### config.mk
export PLATFORM = ihp-sg13g2
export DESIGN_NAME = spi_upcounter_slave
export DESIGN_NICKNAME = d
export VERILOG_FILES = /design/src/rtl/spi_upcounter_pkg.sv /design/src/rtl/spi_upcounter_slave_sync_edge.sv /design/src/rtl/spi_upcounter_slave.sv
export SDC_FILE = /design/constraint.sdc
export NUM_CORES = 1
export LEC_CHECK = 0
export BUFFER_PORTS_ARGS = -buffer_cell sg13g2_buf_2
export CAP_MARGIN = 20
export CORE_MARGIN = 20
export CORE_UTILIZATION = 60
export DETAILED_ROUTE_END_ITERATION = 12
export GPL_ROUTABILITY_DRIVEN = 0
export HOLD_SLACK_MARGIN = 0.15
export PLACE_DENSITY = 0.83
export SYNTH_ARGS = -nofsm -noshare
export SYNTH_HDL_FRONTEND = slang
export SYNTH_HIERARCHICAL = 1
export SYNTH_SLANG_ARGS = --single-unit
### constraint.sdc
create_clock -name clk -period 3.45 [get_ports clk]
set_input_delay 0.69 -clock clk [delete_from_list [all_inputs] [get_ports clk]]
set_output_delay 0.69 -clock clk [all_outputs]
set_load 0.05 [all_outputs]
### src/rtl/spi_upcounter_pkg.sv
// Shared types and constants for the SPI up-counter link.
package spi_upcounter_pkg;

    // Receiver FSM states.
    typedef enum logic [1:0] {
        IDLE    = 2'd0,
        RX      = 2'd1,
        WAIT_CS = 2'd2
    } spi_slave_state_t;

    // Bits per SPI frame; the top two bits are padding around the count.
    localparam int FRAME_BITS = 16;

    // Defaults shared with the master / control-unit side.
    localparam int DATA_W    = 14;
    localparam int MAX_VALUE = 9999;

endpackage

### src/rtl/spi_upcounter_slave_sync_edge.sv
// Multi-flop synchronizer for one asynchronous pin with registered
// single-cycle rise/fall pulses of the synchronized level.
module spi_sync_edge #(
    parameter int SYNC_STAGES = 2
) (
    input  logic clk,
    input  logic rst_n,
    input  logic i_async,
    output logic o_rise,
    output logic o_fall
);

    logic [SYNC_STAGES-1:0] sync_q, sync_d;
    logic prev_q, prev_d;
    logic rise_q, rise_d;
    logic fall_q, fall_d;

    // Next-state: shift chain and compare synced level with its previous value.
    always_comb begin
        sync_d[0] = i_async;
        for (int i = 1; i < SYNC_STAGES; i++) begin
            sync_d[i] = sync_q[i-1];
        end
        prev_d = sync_q[SYNC_STAGES-1];
        rise_d = sync_q[SYNC_STAGES-1] & ~prev_q;
        fall_d = ~sync_q[SYNC_STAGES-1] & prev_q;
    end

    // Registers; a pin held low through reset produces no fall pulse after release.
    always_ff @(posedge clk or negedge rst_n) begin
        if (!rst_n) begin
            sync_q <= '0;
            prev_q <= 1'b0;
            rise_q <= 1'b0;
            fall_q <= 1'b0;
        end else begin
            sync_q <= sync_d;
            prev_q <= prev_d;
            rise_q <= rise_d;
            fall_q <= fall_d;
        end
    end

    assign o_rise = rise_q;
    assign o_fall = fall_q;

endmodule

### src/rtl/spi_upcounter_slave.sv
// SPI mode-0 slave: receives 16-bit frames carrying a bounded count,
// commits legal values with a valid strobe, flags short/out-of-range
// frames, and echoes the last committed count on MISO.
module spi_upcounter_slave #(
    parameter int DATA_W      = spi_upcounter_pkg::DATA_W,
    parameter int MAX_VALUE   = spi_upcounter_pkg::MAX_VALUE,
    parameter int SYNC_STAGES = 2
) (
    input  logic              clk,
    input  logic              reset,
    input  logic              i_sclk,
    input  logic              i_mosi,
    input  logic              i_cs_n,
    output logic              o_miso,
    output logic [DATA_W-1:0] o_data,
    output logic              o_valid,
    output logic              o_frame_err,
    output logic              o_busy
);
    import spi_upcounter_pkg::*;

    logic sclk_rise, sclk_fall;
    logic cs_rise, cs_fall;
    logic [SYNC_STAGES-1:0] mosi_q, mosi_d;
    logic mosi_sync;

    spi_slave_state_t state_q, state_d;
    logic [4:0]            bit_cnt_q, bit_cnt_d;
    logic [FRAME_BITS-1:0] rx_q, rx_d;
    logic [FRAME_BITS-1:0] tx_q, tx_d;
    logic [DATA_W-1:0]     data_q, data_d;
    logic                  valid_q, valid_d;
    logic                  err_q, err_d;
    logic [DATA_W-1:0]     value;

    spi_sync_edge #(.SYNC_STAGES(SYNC_STAGES)) u_sclk_sync (
        .clk    (clk),
        .rst_n  (reset),
        .i_async(i_sclk),
        .o_rise (sclk_rise),
        .o_fall (sclk_fall)
    );

    spi_sync_edge #(.SYNC_STAGES(SYNC_STAGES)) u_cs_sync (
        .clk    (clk),
        .rst_n  (reset),
        .i_async(i_cs_n),
        .o_rise (cs_rise),
        .o_fall (cs_fall)
    );

    // MOSI synchronizer, same depth as the sclk path so data lines up with the edge pulses.
    always_comb begin
        mosi_d[0] = i_mosi;
        for (int i = 1; i < SYNC_STAGES; i++) begin
            mosi_d[i] = mosi_q[i-1];
        end
    end

    assign mosi_sync = mosi_q[SYNC_STAGES-1];

    // Frame FSM: next state, shift registers, commit/reject strobes.
    always_comb begin
        state_d   = state_q;
        bit_cnt_d = bit_cnt_q;
        rx_d      = rx_q;
        tx_d      = tx_q;
        data_d    = data_q;
        valid_d   = 1'b0;
        err_d     = 1'b0;
        value     = '0;
        case (state_q)
            IDLE: begin
                if (cs_fall) begin
                    state_d   = RX;
                    bit_cnt_d = '0;
                    rx_d      = '0;
                    tx_d      = {{(FRAME_BITS-DATA_W){1'b0}}, data_q};
                end
            end
            RX: begin
                if (sclk_fall) begin
                    tx_d = {tx_q[FRAME_BITS-2:0], 1'b0};
                end
                if (sclk_rise && bit_cnt_q == 5'(FRAME_BITS-1)) begin
                    // Last bit: decide commit or reject; a coincident cs rise is not an error.
                    rx_d      = {rx_q[FRAME_BITS-2:0], mosi_sync};
                    bit_cnt_d = bit_cnt_q + 5'd1;
                    value     = rx_d[DATA_W-1:0];
                    if (32'(value) <= MAX_VALUE) begin
                        data_d  = value;
                        valid_d = 1'b1;
                    end else begin
                        err_d = 1'b1;
                    end
                    state_d = cs_rise ? IDLE : WAIT_CS;
                end else if (cs_rise) begin
                    err_d   = 1'b1;
                    state_d = IDLE;
                end else if (sclk_rise) begin
                    rx_d      = {rx_q[FRAME_BITS-2:0], mosi_sync};
                    bit_cnt_d = bit_cnt_q + 5'd1;
                end
            end
            WAIT_CS: begin
                if (cs_rise) begin
                    state_d = IDLE;
                end
            end
            default: state_d = IDLE;
        endcase
    end

    // State and datapath registers; reset aborts any frame without a strobe.
    always_ff @(posedge clk or negedge reset) begin
        if (!reset) begin
            mosi_q    <= '0;
            state_q   <= IDLE;
            bit_cnt_q <= '0;
            rx_q      <= '0;
            tx_q      <= '0;
            data_q    <= '0;
            valid_q   <= 1'b0;
            err_q     <= 1'b0;
        end else begin
            mosi_q    <= mosi_d;
            state_q   <= state_d;
            bit_cnt_q <= bit_cnt_d;
            rx_q      <= rx_d;
            tx_q      <= tx_d;
            data_q    <= data_d;
            valid_q   <= valid_d;
            err_q     <= err_d;
        end
    end

    assign o_miso      = (state_q != IDLE) ? tx_q[FRAME_BITS-1] : 1'b0;
    assign o_data      = data_q;
    assign o_valid     = valid_q;
    assign o_frame_err = err_q;
    assign o_busy      = (state_q != IDLE);

endmodule

# Yosys cells after proc, flatten, opt, wreduce, memory -nomap -nowiden
# Cells that the tools add are included.
dict set report totals {
  reg_bits 64
  output_inout_bits 18
}
dict set report classes {
  add_sub_neg 1
  magnitude_cmp 1
  n_eq_ne 7
  n_mux 26
  bitwise 8
  reduce_logical 7
}
# cell n
set ops {}
lappend ops {{$mux 13} 4}
lappend ops {{$mux 16} 2}
lappend ops {{$pmux 16 s2} 1}
lappend ops {{$pmux 13 s2} 1}
lappend ops {{$mux 5} 4}
lappend ops {{$le 14x14->1 const B} 1}
lappend ops {{$pmux 5 s2} 1}
lappend ops {{$mux 1} 8}
lappend ops {{$mux 2} 4}
lappend ops {{$pmux 2 s3} 1}
lappend ops {{$reduce_and 3->1} 2}
lappend ops {{$add 5x1->5 const B} 1}
lappend ops {{$eq 5x4->1 const B} 1}
lappend ops {{$and 1x1->1} 4}
lappend ops {{$ne 2x1->1 const B} 2}
lappend ops {{$not 1->1} 4}
lappend ops {{$reduce_and 4->1} 1}
lappend ops {{$reduce_bool 2->1} 2}
lappend ops {{$ne 3x2->1 const B} 1}
lappend ops {{$ne 3x3->1 const B} 1}
lappend ops {{$eq 2x1->1 const B} 1}
lappend ops {{$eq 2x2->1 const B} 1}
lappend ops {{$logic_not 2->1} 1}
lappend ops {{$logic_and 1x1->1} 1}

# Longest topological paths before layout
# Gate-level depths: netlist (run 1).
dict set report logic_depth {
  depth_word 5
  mapped_depth 7
}

# Cells and area by module
# The synthesis (run 1) kept the hierarchy.
# mod instances cells_per_inst area_per_inst_um2 seq_area_each_um2
set modules_own_cells {}
lappend modules_own_cells {spi_upcounter_slave 1 238 4461.6 2645.4}
lappend modules_own_cells {spi_sync_edge 2 7 263.1 244.9}

# Least setup slack after synthesis (run 1)
# OpenSTA, ideal clock, no wires.
dict set report synth_timing {
  path_kind {register to output}
  from {reg state_q[1]}
  to {out o_miso}
  arrival_ps 928
  required_time_ps 2760
  setup_slack_ps 1832
  stages_incl_launch_ff 6
  n_path_buf 1
  cell_sequence {dfrbpq_1 inv_1 buf_1 nand2_1 nand2_1 inv_1}
}
dict set report synth_via {
  elab_chain_len 2
}
# element line
set synth_lines {}
lappend synth_lines {{start: declaration} spi_upcounter_slave.sv:27} ;# spi_slave_state_t state_q, state_d;
lappend synth_lines {{start signal: assignment} spi_upcounter_slave.sv:127} ;# state_q <= state_d;
lappend synth_lines {{$reduce_bool 2->1} n/a}
lappend synth_lines {{net o_busy} spi_upcounter_slave.sv:18} ;# output logic o_busy
lappend synth_lines {{$mux 1} spi_upcounter_slave.sv:137} ;# assign o_miso = (state_q != IDLE) ? tx_q[FRAME_BITS-1] : 1'b0;
lappend synth_lines {{end: declaration} spi_upcounter_slave.sv:14} ;# output logic o_miso,
# The timed path passes the listed nets, and every way through them passes these cells.

# Worst setup path after layout (run 1)
dict set report layout_timing {
  from {reg state_q[0]}
  to {out o_miso}
}
dict set report layout_via {
  elab_chain_len 2
}
# element line
set layout_lines {}
lappend layout_lines {{$reduce_bool 2->1} spi_upcounter_slave.sv:137}
lappend layout_lines {{$mux 1} spi_upcounter_slave.sv:137}
# Every way passes these cells.

==> flow_summary.json, run 1 <==
{
  "status": "complete, but fails checks",
  "failed_checks": "max-fanout violations",
  "post_drt_wl_per_cell_um": 24.2,
  "row_count": 23,
  "grt_overflow": 0,
  "worst_skew_pair.late_latency_ps": 330,
  "maxCapViolations": 0,
  "final_net_count": 307,
  "antenna_cells": 0,
  "number_of_antenna_violations_at_the_first_check_in_global_routing": 0,
  "finalHoldWorstSlack_ps": 193,
  "metal3RoutedLength_um": 3250,
  "synth_cells": 252,
  "flip_flop_and_latch_count_after_synthesis": 64,
  "cp-start-kind": "flop",
  "die_h_um": 131,
  "nFillCells": 333,
  "reg2reg_setup_slack_ps": 1900,
  "slew_headroom_pct": 87.4,
  "grt_pass1_wl_um": 11600,
  "synth_largest_type_area_fraction_pct": 62.9,
  "hold_path.class": "flop to flop",
  "detailedRoute.firstIterationViolations": 107,
  "cts_resized": 0,
  "die_area_sq_um": 17200,
  "cts-hold-fix-buffers": 0,
  "post_synth_xor_area_fraction_pct": 0,
  "pins_over_their_fanout_limit": 1,
  "finalCriticalPeriod_ps": 1800,
  "final-hold-violation-count": 0,
  "path_delay_family": "buffers and inverters",
  "half_perimeter_wire_length_after_placement_um": 5410,
  "yosys-mux-area-fraction_pct": 6.91,
  "crit_path_slowest_cell": "dfrbpq_1",
  "dp_cells": 283,
  "critPathMaxStageDelay_ps": 200,
  "detail_route.vias_per_cell": 6.41,
  "netlist_area_sq_um": 4990,
  "synth_top_area_cell": "dfrbpq_1",
  "initial_utilization_pct": 63.2,
  "io_buffer_count": 22,
  "core_area_sq_um": 7890,
  "pre_repair_dr_iteration_count": 4,
  "power.static_leakage_nw": 184,
  "cp_max_fo": 7,
  "postSynth.topFlopCell": "dfrbpq_1",
  "root_buffer": "buf_4",
  "clock_sink_count": 64,
  "timing_max_transition_violations_final": 0,
  "max-vdd-ir-drop_mv": 4.00,
  "ioPinCount": 23,
  "syn-mean-instance-area_sq_um": 19.8,
  "num_vias": 1924,
  "mappedNetlistNets": 257,
  "synth.top_cells.by_area": "dfrbpq_1, mux2_1, o21ai_1",
  "wl_metal2_um": 3770,
  "tritoncts": "done",
  "layout_worst_path_cycle_share_pct": 52.2,
  "final_util_pct": 70.7,
  "final_setup_tns_ps": 0,
  "worstMarginPinSlew_ps": 317,
  "max_clock_freq_mhz": 555,
  "endpoint_kind": "output pin",
  "first_global_vias": 1864,
  "ratio_of_cells_with_drive_above_1_in_the_final_layout_pct": 13.3,
  "tap-cell-count": 0,
  "setup_repair_after_global_routing_missed_its_margin": "no",
  "number_of_buffers_created_by_cts": 17,
  "critical_path.cell_chain": "buf_1 -> inv_1 -> nand2_1 -> nand2_1 -> inv_1 -> buf_2",
  "wl_metal4_um": 236,
  "critical_path_required_ps": 2760,
  "synth_common_cells": "dfrbpq_1, o21ai_1, nand2_1",
  "clock_tree.buffer_depth": 2,
  "clk_pin_slew_ps": 30,
  "area.growth.synth_to_final_pct": 11.8,
  "sequential_share_of_the_synthesized_area_pct": 62.9,
  "power-per-cell-area_nw_per_um2": 302,
  "final_antenna_net_count": 0,
  "crit_type": "flop to output pin",
  "grt_start_max_net_pins": 17,
  "drc": 0,
  "dominant_combinational_cell_family_by_area_after_synthesis": "simple AND/OR/NAND/NOR gates",
  "fin_cells": 300,
  "setup_violations": 0,
  "post-synth-top-count-cell": "dfrbpq_1",
  "htree_num_levels": 4,
  "worst_ep_arrival_time_ps": 1110,
  "yosys.cell_types.count": 25,
  "routed_wire_length_um": 7260,
  "worstPathBufferInverterCount": 4,
  "clock-skew-final_ps": 3.39,
  "yosysWarningCount": 5,
  "post_synth_and_or_nand_nor_area_fraction_pct": 13.6,
  "synth_compound_gate_area_share_pct": 10.9,
  "die_width_um": 131,
  "grt_use_total_pct": 6.19,
  "postCtsSetupBuffers": 0
}
## where the power goes
part	internal, mW	switching (mW)
clock network	0.349	0.191
registers	1.03	0.0115
logic	0.0313	0.0723
total	1.41	0.274
## per-layer routing
layer	global-route usage [%]	share of wire [%]
Metal2	15.6	52
Metal3	9.88	45
Metal5	0	0.11
Metal4	0	3.3
## per-stage QoR
step	instance area [sq um]	setup WS (ps)	power [mW]
after global routing	5580	1550	1.73
final	5580	1650	1.68
after global placement	5180	1930	1.15
after detailed placement	5180	1890	1.15
after floorplan	4990	1830	1.12
after CTS	5580	1650	1.69
## flip-flops by register name, summed over array words and instances, names as in the netlist
register / flops
mosi_q: 2
u_sclk_sync/prev_q: 1
o_valid: 1
u_sclk_sync/o_fall: 1
u_cs_sync/o_fall: 1
u_cs_sync/o_rise: 1
u_sclk_sync/sync_q: 2
u_cs_sync/prev_q: 1
tx_q: 16
o_frame_err: 1
o_data: 14
bit_cnt_q: 5
state_q: 2
u_sclk_sync/o_rise: 1
rx_q: 13
u_cs_sync/sync_q: 2
## cell families after synthesis
group	Yosys count
buffers and inverters	34
flip-flops	64
multiplexers	19
AO/OA/AOI/OAI	57
AND/OR/NAND/NOR	78
## path summary, 6_finish.rpt
path / from / endpoint / cells after the start
min: mosi_q[0] / mosi_q[1] / 0
max in group asynchronous: reset / rx_q[10] / 4
min reg2reg: mosi_q[0] / mosi_q[1] / 0
max reg2reg: state_q[0] / o_data[1] / 6
max: state_q[0] / o_miso / 6
min in group asynchronous: reset / tx_q[2] / 1
## layout by cell type, fill, tap and decap left out, types with 2 or more instances in the layout
cell,n
dfrbpq_1,64
o21ai_1,35
buf_1,26
nand2_1,24
buf_2,22
mux2_1,19
inv_1,17
a21oi_1,16
buf_8,16
and2_1,13
nand4_1,11
nor2_1,10
nor2b_1,7
nor3_1,4
nand2b_1,3
a221oi_1,3
nand3b_1,2
## layout make-up
| cell class | instances | area [sq um] | share of cell area, % |
|---|---|---|---|
| Sequential cell | 64 | 3140 | 56.2 |
| Timing Repair Buffer | 48 | 388 | 6.96 |
| Clock buffer | 17 | 392 | 7.03 |
| Multi-Input combinational cell | 154 | 1570 | 28.1 |
| Inverter | 17 | 92.5 | 1.66 |
## worst reg2reg max path, delay by kind of cell (launching register included)
| family | cells | stage delay [ps] |
|---|---|---|
| buffers and inverters | 3 | 540 |
| and+or+nand+nor | 2 | 510 |
| DFF | 1 | 200 |
| muxes | 1 | 170 |
Power figures use the tool's default switching activity.
==> run 2, diff against run 1 <==
--- a/config.mk
+++ b/config.mk
@@ -8,11 +8,11 @@
 export BUFFER_PORTS_ARGS = -buffer_cell sg13g2_buf_2
 export CAP_MARGIN = 20
 export CORE_MARGIN = 20
-export CORE_UTILIZATION = 60
+export CORE_UTILIZATION = 58
 export DETAILED_ROUTE_END_ITERATION = 12
 export GPL_ROUTABILITY_DRIVEN = 0
 export HOLD_SLACK_MARGIN = 0.15
-export PLACE_DENSITY = 0.83
+export PLACE_DENSITY = 0.81
 export SYNTH_ARGS = -nofsm -noshare
 export SYNTH_HDL_FRONTEND = slang
 export SYNTH_HIERARCHICAL = 1
==> constraint.sdc (replaced) <==
create_clock -name clk -period 1.8 [get_ports clk]
set_input_delay 0.36 -clock clk [delete_from_list [all_inputs] [get_ports clk]]
set_output_delay 0.36 -clock clk [all_outputs]
set_load 0.05 [all_outputs]
==> run 2 against run 1 <==
The flow still finishes with violations (max-fanout violations). Flip-flop and latch count unchanged. Wire length is 5.2% higher. Non-clock buffer count increased by 9. Utilization is 0.050 points higher. Via count shrank 0.62%. Worst hold slack improved by 0.62 ps. Total power rose by 92%. Cell count up 3.0%. Largest cell class unchanged. Largest power group unchanged.
==> flow_summary.json, run 2 (synthesized netlist as in run 1, its figures left out) <==
{
  "status": "complete, but fails checks",
  "failed_checks": "max-fanout violations",
  "final-hold-violation-count": 0,
  "finalCriticalPeriod_ps": 1470,
  "io_buffer_count": 22,
  "max_clock_freq_mhz": 680,
  "power.switching_fraction_pct": 16.4,
  "tritoncts": "done",
  "timing_max_transition_violations_final": 0,
  "grt_overflow": 0,
  "core_area_sq_um": 8010,
  "die_area_sq_um": 17600,
  "worst_ep_arrival_time_ps": 1110,
  "layout.area.seq_sq_um": 3140,
  "pwr-share-clk_pct": 31.9,
  "worstPathBufferInverterCount": 4,
  "sequentialPowerShare_pct": 61.6,
  "layout.cells.most_common_list": "dfrbpq_1, o21ai_1, buf_1",
  "final_net_count": 316,
  "slew_headroom_pct": 88.0,
  "post-place-ws_ps": 436,
  "number_of_buffers_created_by_cts": 17,
  "reg2reg_setup_slack_ps": 430,
  "crit_path_slowest_cell": "dfrbpq_1",
  "detailedRoute.firstIterationViolations": 159,
  "layout_worst_path_cycle_share_pct": 81.7,
  "grt_pass1_wl_um": 12200,
  "largest_register_ffs": 16,
  "clock_sink_count": 64,
  "fin_cells": 309,
  "ioPinCount": 23,
  "die_width_um": 133,
  "setup_violations": 0,
  "critPathMaxStageDelay_ps": 190,
  "row_count": 23,
  "critical_path_required_ps": 1440,
  "num_vias": 1912,
  "dp_cells": 289,
  "drc": 0,
  "worstMarginPinSlew_ps": 301,
  "postCtsSetupBuffers": 0,
  "critical_path.cell_chain": "buf_1 -> inv_1 -> nand2_1 -> nand2_1 -> inv_1 -> buf_2",
  "htree_num_levels": 4,
  "number_of_antenna_violations_at_the_first_check_in_global_routing": 0,
  "die_h_um": 133,
  "clk_pin_slew_ps": 30,
  "multi_input_comb_area_sq_um": 1570,
  "post_drt_wl_per_cell_um": 24.7,
  "worst_skew_pair.late_latency_ps": 330,
  "setup_slack_ps": 330,
  "tap-cell-count": 0,
  "area.growth.synth_to_final_pct": 13.6,
  "antenna_cells": 0,
  "root_buffer": "buf_4",
  "most_flop_heavy_register": "tx_q",
  "first_global_vias": 1947,
  "nFillCells": 359,
  "ratio_of_cells_with_drive_above_1_in_the_final_layout_pct": 12.9,
  "initial_utilization_pct": 62.3,
  "mostFrequentLayoutCell": "dfrbpq_1",
  "switching_pwr_mw": 0.529,
  "routed_wire_length_um": 7640,
  "power.internal_mw": 2.71,
  "half_perimeter_wire_length_after_placement_um": 5650,
  "clock-skew-final_ps": 7.54,
  "power_frac_comb_pct": 6.6,
  "hold_path.class": "flop to flop",
  "cts-hold-fix-buffers": 3,
  "clock_tree.buffer_depth": 2,
  "path_delay_family": "buffers and inverters",
  "final_antenna_net_count": 0,
  "maxCapViolations": 0,
  "endpoint_kind": "output pin",
  "power.static_leakage_nw": 182,
  "cp_max_fo": 8,
  "max-vdd-ir-drop_mv": 3.73,
  "cts_resized": 0,
  "final_setup_tns_ps": 0,
  "crit_type": "flop to output pin",
  "grt_use_total_pct": 6.38,
  "final_util_pct": 70.7,
  "cp-start-kind": "flop",
  "pins_over_their_fanout_limit": 1,
  "pre_repair_dr_iteration_count": 4,
  "power-per-cell-area_nw_per_um2": 571,
  "setup_repair_after_global_routing_missed_its_margin": "no",
  "detail_route.vias_per_cell": 6.19,
  "grt_start_max_net_pins": 17,
  "finalHoldWorstSlack_ps": 194
}
## run 2: changes by cell type in the layout (fill, tap and decap cells not counted)
cell | before | now
dlygate4sd3_1 | 0 | 3
buf_1 | 26 | 32
## run 2: path summary, 6_finish.rpt
| kind | from | endpoint | cells past startpoint |
|---|---|---|---|
| max in group asynchronous | reset | tx_q[14] | 3 |
| min | mosi_q[0] | mosi_q[1] | 0 |
| min reg2reg | mosi_q[0] | mosi_q[1] | 0 |
| max reg2reg | bit_cnt_q[1] | o_data[2] | 5 |
| min in group asynchronous | reset | rx_q[1] | 1 |
| max | state_q[0] | o_miso | 6 |
## run 2: power by group through the flow
stage	combinational, mW	clock [mW]	sequential (mW)
2_1_floorplan	0.140	0	2.01
3_3_place_gp	0.203	0	2.01
3_5_place_dp	0.208	0	2.01
4_1_cts	0.213	1.05	1.99
5_1_grt	0.235	1.11	1.99
6_report	0.212	1.03	1.99
## run 2: area by class of cell
| cell class | instances | share of cell area, % |
|---|---|---|
| Clock buffer | 17 | 6.91 |
| Multi-Input combinational cell | 154 | 27.7 |
| Inverter | 17 | 1.63 |
| Timing Repair Buffer | 57 | 8.48 |
| Sequential cell | 64 | 55.3 |
## run 2: layer usage
metal | vias up | wire (um) | global-route usage [%]
Metal1 | 1024 | - | -
Metal4 | 0 | 194 | 0
Metal3 | 41 | 3240 | 9.62
Metal2 | 847 | 4210 | 16.8
Metal5 | - | 0 | 0
## run 2: worst reg2reg max path, stage delays in order (launching register included)
cell      delay, ps
dfrbpq_1        220
nand3_1         160
or2_1           180
or3_1           270
buf_1           220
mux2_1          180
## run 2: metrics by stage
step           area [sq um]  power (mW)
2_1_floorplan          4990        2.15
3_3_place_gp           5230        2.21
3_5_place_dp           5230        2.22
4_1_cts                5670        3.25
5_1_grt                5670        3.33
6_report               5670        3.24
==> run 3, diff against run 2 <==
--- a/config.mk
+++ b/config.mk
@@ -5,6 +5,7 @@
 export SDC_FILE = /design/constraint.sdc
 export NUM_CORES = 1
 export LEC_CHECK = 0
+export ABC_AREA = 1
 export BUFFER_PORTS_ARGS = -buffer_cell sg13g2_buf_2
 export CAP_MARGIN = 20
 export CORE_MARGIN = 20
==> constraint.sdc (replaced) <==
create_clock -name clk -period 1.5 [get_ports clk]
set_input_delay 0.3 -clock clk [delete_from_list [all_inputs] [get_ports clk]]
set_output_delay 0.3 -clock clk [all_outputs]
set_load 0.05 [all_outputs]
==> run 3 against run 2 <==
The flow still finishes with violations (max-fanout violations). Clock skew shrank 0.71 ps. Die area increased by 2.6%. Register-to-register slack got worse by 200 ps. Cell count is 24% higher. Count of clock-buffer cells in the layout did not move. Worst hold slack worse by 0.94 ps. Via count is 11% higher. Critical path depth grew 3. Synthesized area up 3.7%. Combinational power grew to 2.6 times the previous value. Sequential share of layout area fell by 2.7 points. Global-route usage decreased by 0.34 points. Critical endpoint is now bit_cnt_q[4]. Largest power group unchanged.
==> flow_summary.json, run 3 <==
{
  "status": "complete, but fails checks",
  "failed_checks": "max-fanout violations",
  "setup_slack_ps": 234,
  "first_global_vias": 2045,
  "die_width_um": 134,
  "root_buffer": "buf_4",
  "cp_max_fo": 7,
  "yosys.cell_types.count": 16,
  "detail_route.vias_per_cell": 5.53,
  "endpoint_kind": "flop",
  "final_net_count": 391,
  "sequential_share_of_the_synthesized_area_pct": 60.6,
  "tritoncts": "done",
  "power.static_leakage_nw": 198,
  "mostFrequentLayoutCell": "nand2_1",
  "htree_num_levels": 4,
  "num_vias": 2123,
  "grt_start_max_net_pins": 17,
  "row_count": 24,
  "die_area_sq_um": 18100,
  "critical_path.cell_chain": "nand2_2 -> nor3_2 -> nand3_1 -> buf_1 -> nand2_2 -> nand2_2 -> buf_1 -> nand2_1 -> nand2_1",
  "clk_pin_slew_ps": 30,
  "synth_common_cells": "nand2_1, dfrbpq_1, nand3_1",
  "number_of_antenna_violations_at_the_first_check_in_global_routing": 0,
  "worst_ep_arrival_time_ps": 1470,
  "clock_sink_count": 64,
  "synth_largest_type_area_fraction_pct": 60.6,
  "die_h_um": 134,
  "yosysWarningCount": 5,
  "largest_register_ffs": 16,
  "final-hold-violation-count": 0,
  "tap-cell-count": 0,
  "pre_repair_dr_iteration_count": 4,
  "cpMostUsedCell": "nand2_2",
  "detailedRoute.firstIterationViolations": 146,
  "finalCriticalPeriod_ps": 1270,
  "cts-hold-fix-buffers": 3,
  "synth_top_area_cell": "dfrbpq_1",
  "synth_cells": 322,
  "critPathMaxStageDelay_ps": 210,
  "flip_flop_and_latch_count_after_synthesis": 64,
  "slew_headroom_pct": 87.2,
  "grt_use_total_pct": 6.05,
  "hold_path.class": "primary input to asynchronous set/reset pin",
  "clock_tree.buffer_depth": 2,
  "nFillCells": 388,
  "setup_violations": 0,
  "crit_type": "flop to flop",
  "worstMarginPinSlew_ps": 321,
  "final_setup_tns_ps": 0,
  "grt_pass1_wl_um": 12100,
  "max-vdd-ir-drop_mv": 4.82,
  "ratio_of_cells_with_drive_above_1_in_the_final_layout_pct": 15.4,
  "total_power_mw": 4.56,
  "most_flop_heavy_register": "tx_q",
  "post-place-ws_ps": 235,
  "synth.top_cells.by_area": "dfrbpq_1, nand2_1, nand3_1",
  "half_perimeter_wire_length_after_placement_um": 5500,
  "postSynth.topFlopCell": "dfrbpq_1",
  "clock-skew-final_ps": 6.83,
  "netlist_area_sq_um": 5170,
  "final_antenna_net_count": 0,
  "io_buffer_count": 22,
  "grt_overflow": 0,
  "post_drt_wl_per_cell_um": 18.9,
  "cts_resized": 0,
  "ioPinCount": 23,
  "drc": 0,
  "setup_repair_after_global_routing_missed_its_margin": "no",
  "timing_max_transition_violations_final": 0,
  "core_area_sq_um": 8530,
  "design_area_sq_um": 5950,
  "initial_utilization_pct": 60.6,
  "power-per-cell-area_nw_per_um2": 766,
  "layout_worst_path_cycle_share_pct": 84.4,
  "layout.cells.most_common_list": "nand2_1, dfrbpq_1, nand3_1",
  "mappedNetlistNets": 327,
  "crit_path_slowest_cell": "dfrbpq_1",
  "pins_over_their_fanout_limit": 1,
  "routed_wire_length_um": 7240,
  "postCtsSetupBuffers": 0,
  "dp_cells": 364,
  "number_of_buffers_created_by_cts": 17,
  "max_clock_freq_mhz": 790,
  "area.growth.synth_to_final_pct": 15.1,
  "fin_cells": 384,
  "antenna_cells": 0,
  "worst_skew_pair.late_latency_ps": 330,
  "post-synth-top-count-cell": "nand2_1",
  "maxCapViolations": 0,
  "detailed_place.area_sq_um": 5510,
  "syn-mean-instance-area_sq_um": 16.1,
  "cp-start-kind": "flop",
  "critical_path_required_ps": 1700
}
run 3: changes by cell type in the layout (fill, tap and decap cells not counted), sizes merged, moves of 5 or more:
| cell | change |
|---|---|
| inv | +16 |
| o21ai | -18 |
| mux2 | -19 |
| and2 | -13 |
| nor2b | +5 |
| nand4 | -11 |
| nand3 | +34 |
| nor2 | +20 |
| nand2 | +67 |
run 3: report_power, final:
| group | internal, mW | switching (mW) |
|---|---|---|
| clock network | 0.800 | 0.424 |
| registers | 2.70 | 0.0830 |
| logic | 0.200 | 0.357 |
run 3: final cells by class:
cell class	count	area [sq um]	share of cell area [%]
clock buffers	17	392	6.58
inverters	33	187	3.14
multi-input cells	211	1730	29.1
flip-flops and latches	64	3140	52.7
repair buffers	59	506	8.50
run 3: cells by family (layout without fill, tap and decap cells):
kind of cell	Yosys count	after routing	synth area share (%)
AOI/OAI and AO/OA	38	38	6.66
buffers and inverters	47	109	5.89
DFF	64	64	60.6
and+or+nand+nor	173	173	26.9
run 3: worst paths after layout:
| kind | endpoint | start | cells after the start | slack, ps |
|---|---|---|---|---|
| hold reg to reg | mosi_q[1] | mosi_q[0] | 0 | 190 |
| max in group asynchronous | rx_q[10] | reset | 3 | 860 |
| setup reg to reg | bit_cnt_q[4] | bit_cnt_q[0] | 9 | 230 |
| setup / recovery | bit_cnt_q[4] | bit_cnt_q[0] | 9 | 230 |
| hold / removal | rx_q[7] | reset | 1 | 190 |
| min in group clk | mosi_q[1] | mosi_q[0] | 0 | 190 |
run 3: metal layers:
metal,global-route usage (%),wire length [um]
Metal2,16.3,4140
Metal3,8.82,2890
Metal5,0,0
Metal4,0.0266,217
run 3: worst max-delay path, delay by kind of cell, from the launching register on:
family	cells	cell delay [ps]
flops	1	210
simple gates	7	640
buf+inv	2	290
run 3: through the flow:
step           hold WS (ps)  util [%]
6_report                193      69.8
5_1_grt                 185      69.8
4_1_cts                 191      69.8
3_5_place_dp            185      64.6
3_3_place_gp            185      64.6
2_1_floorplan           184         -
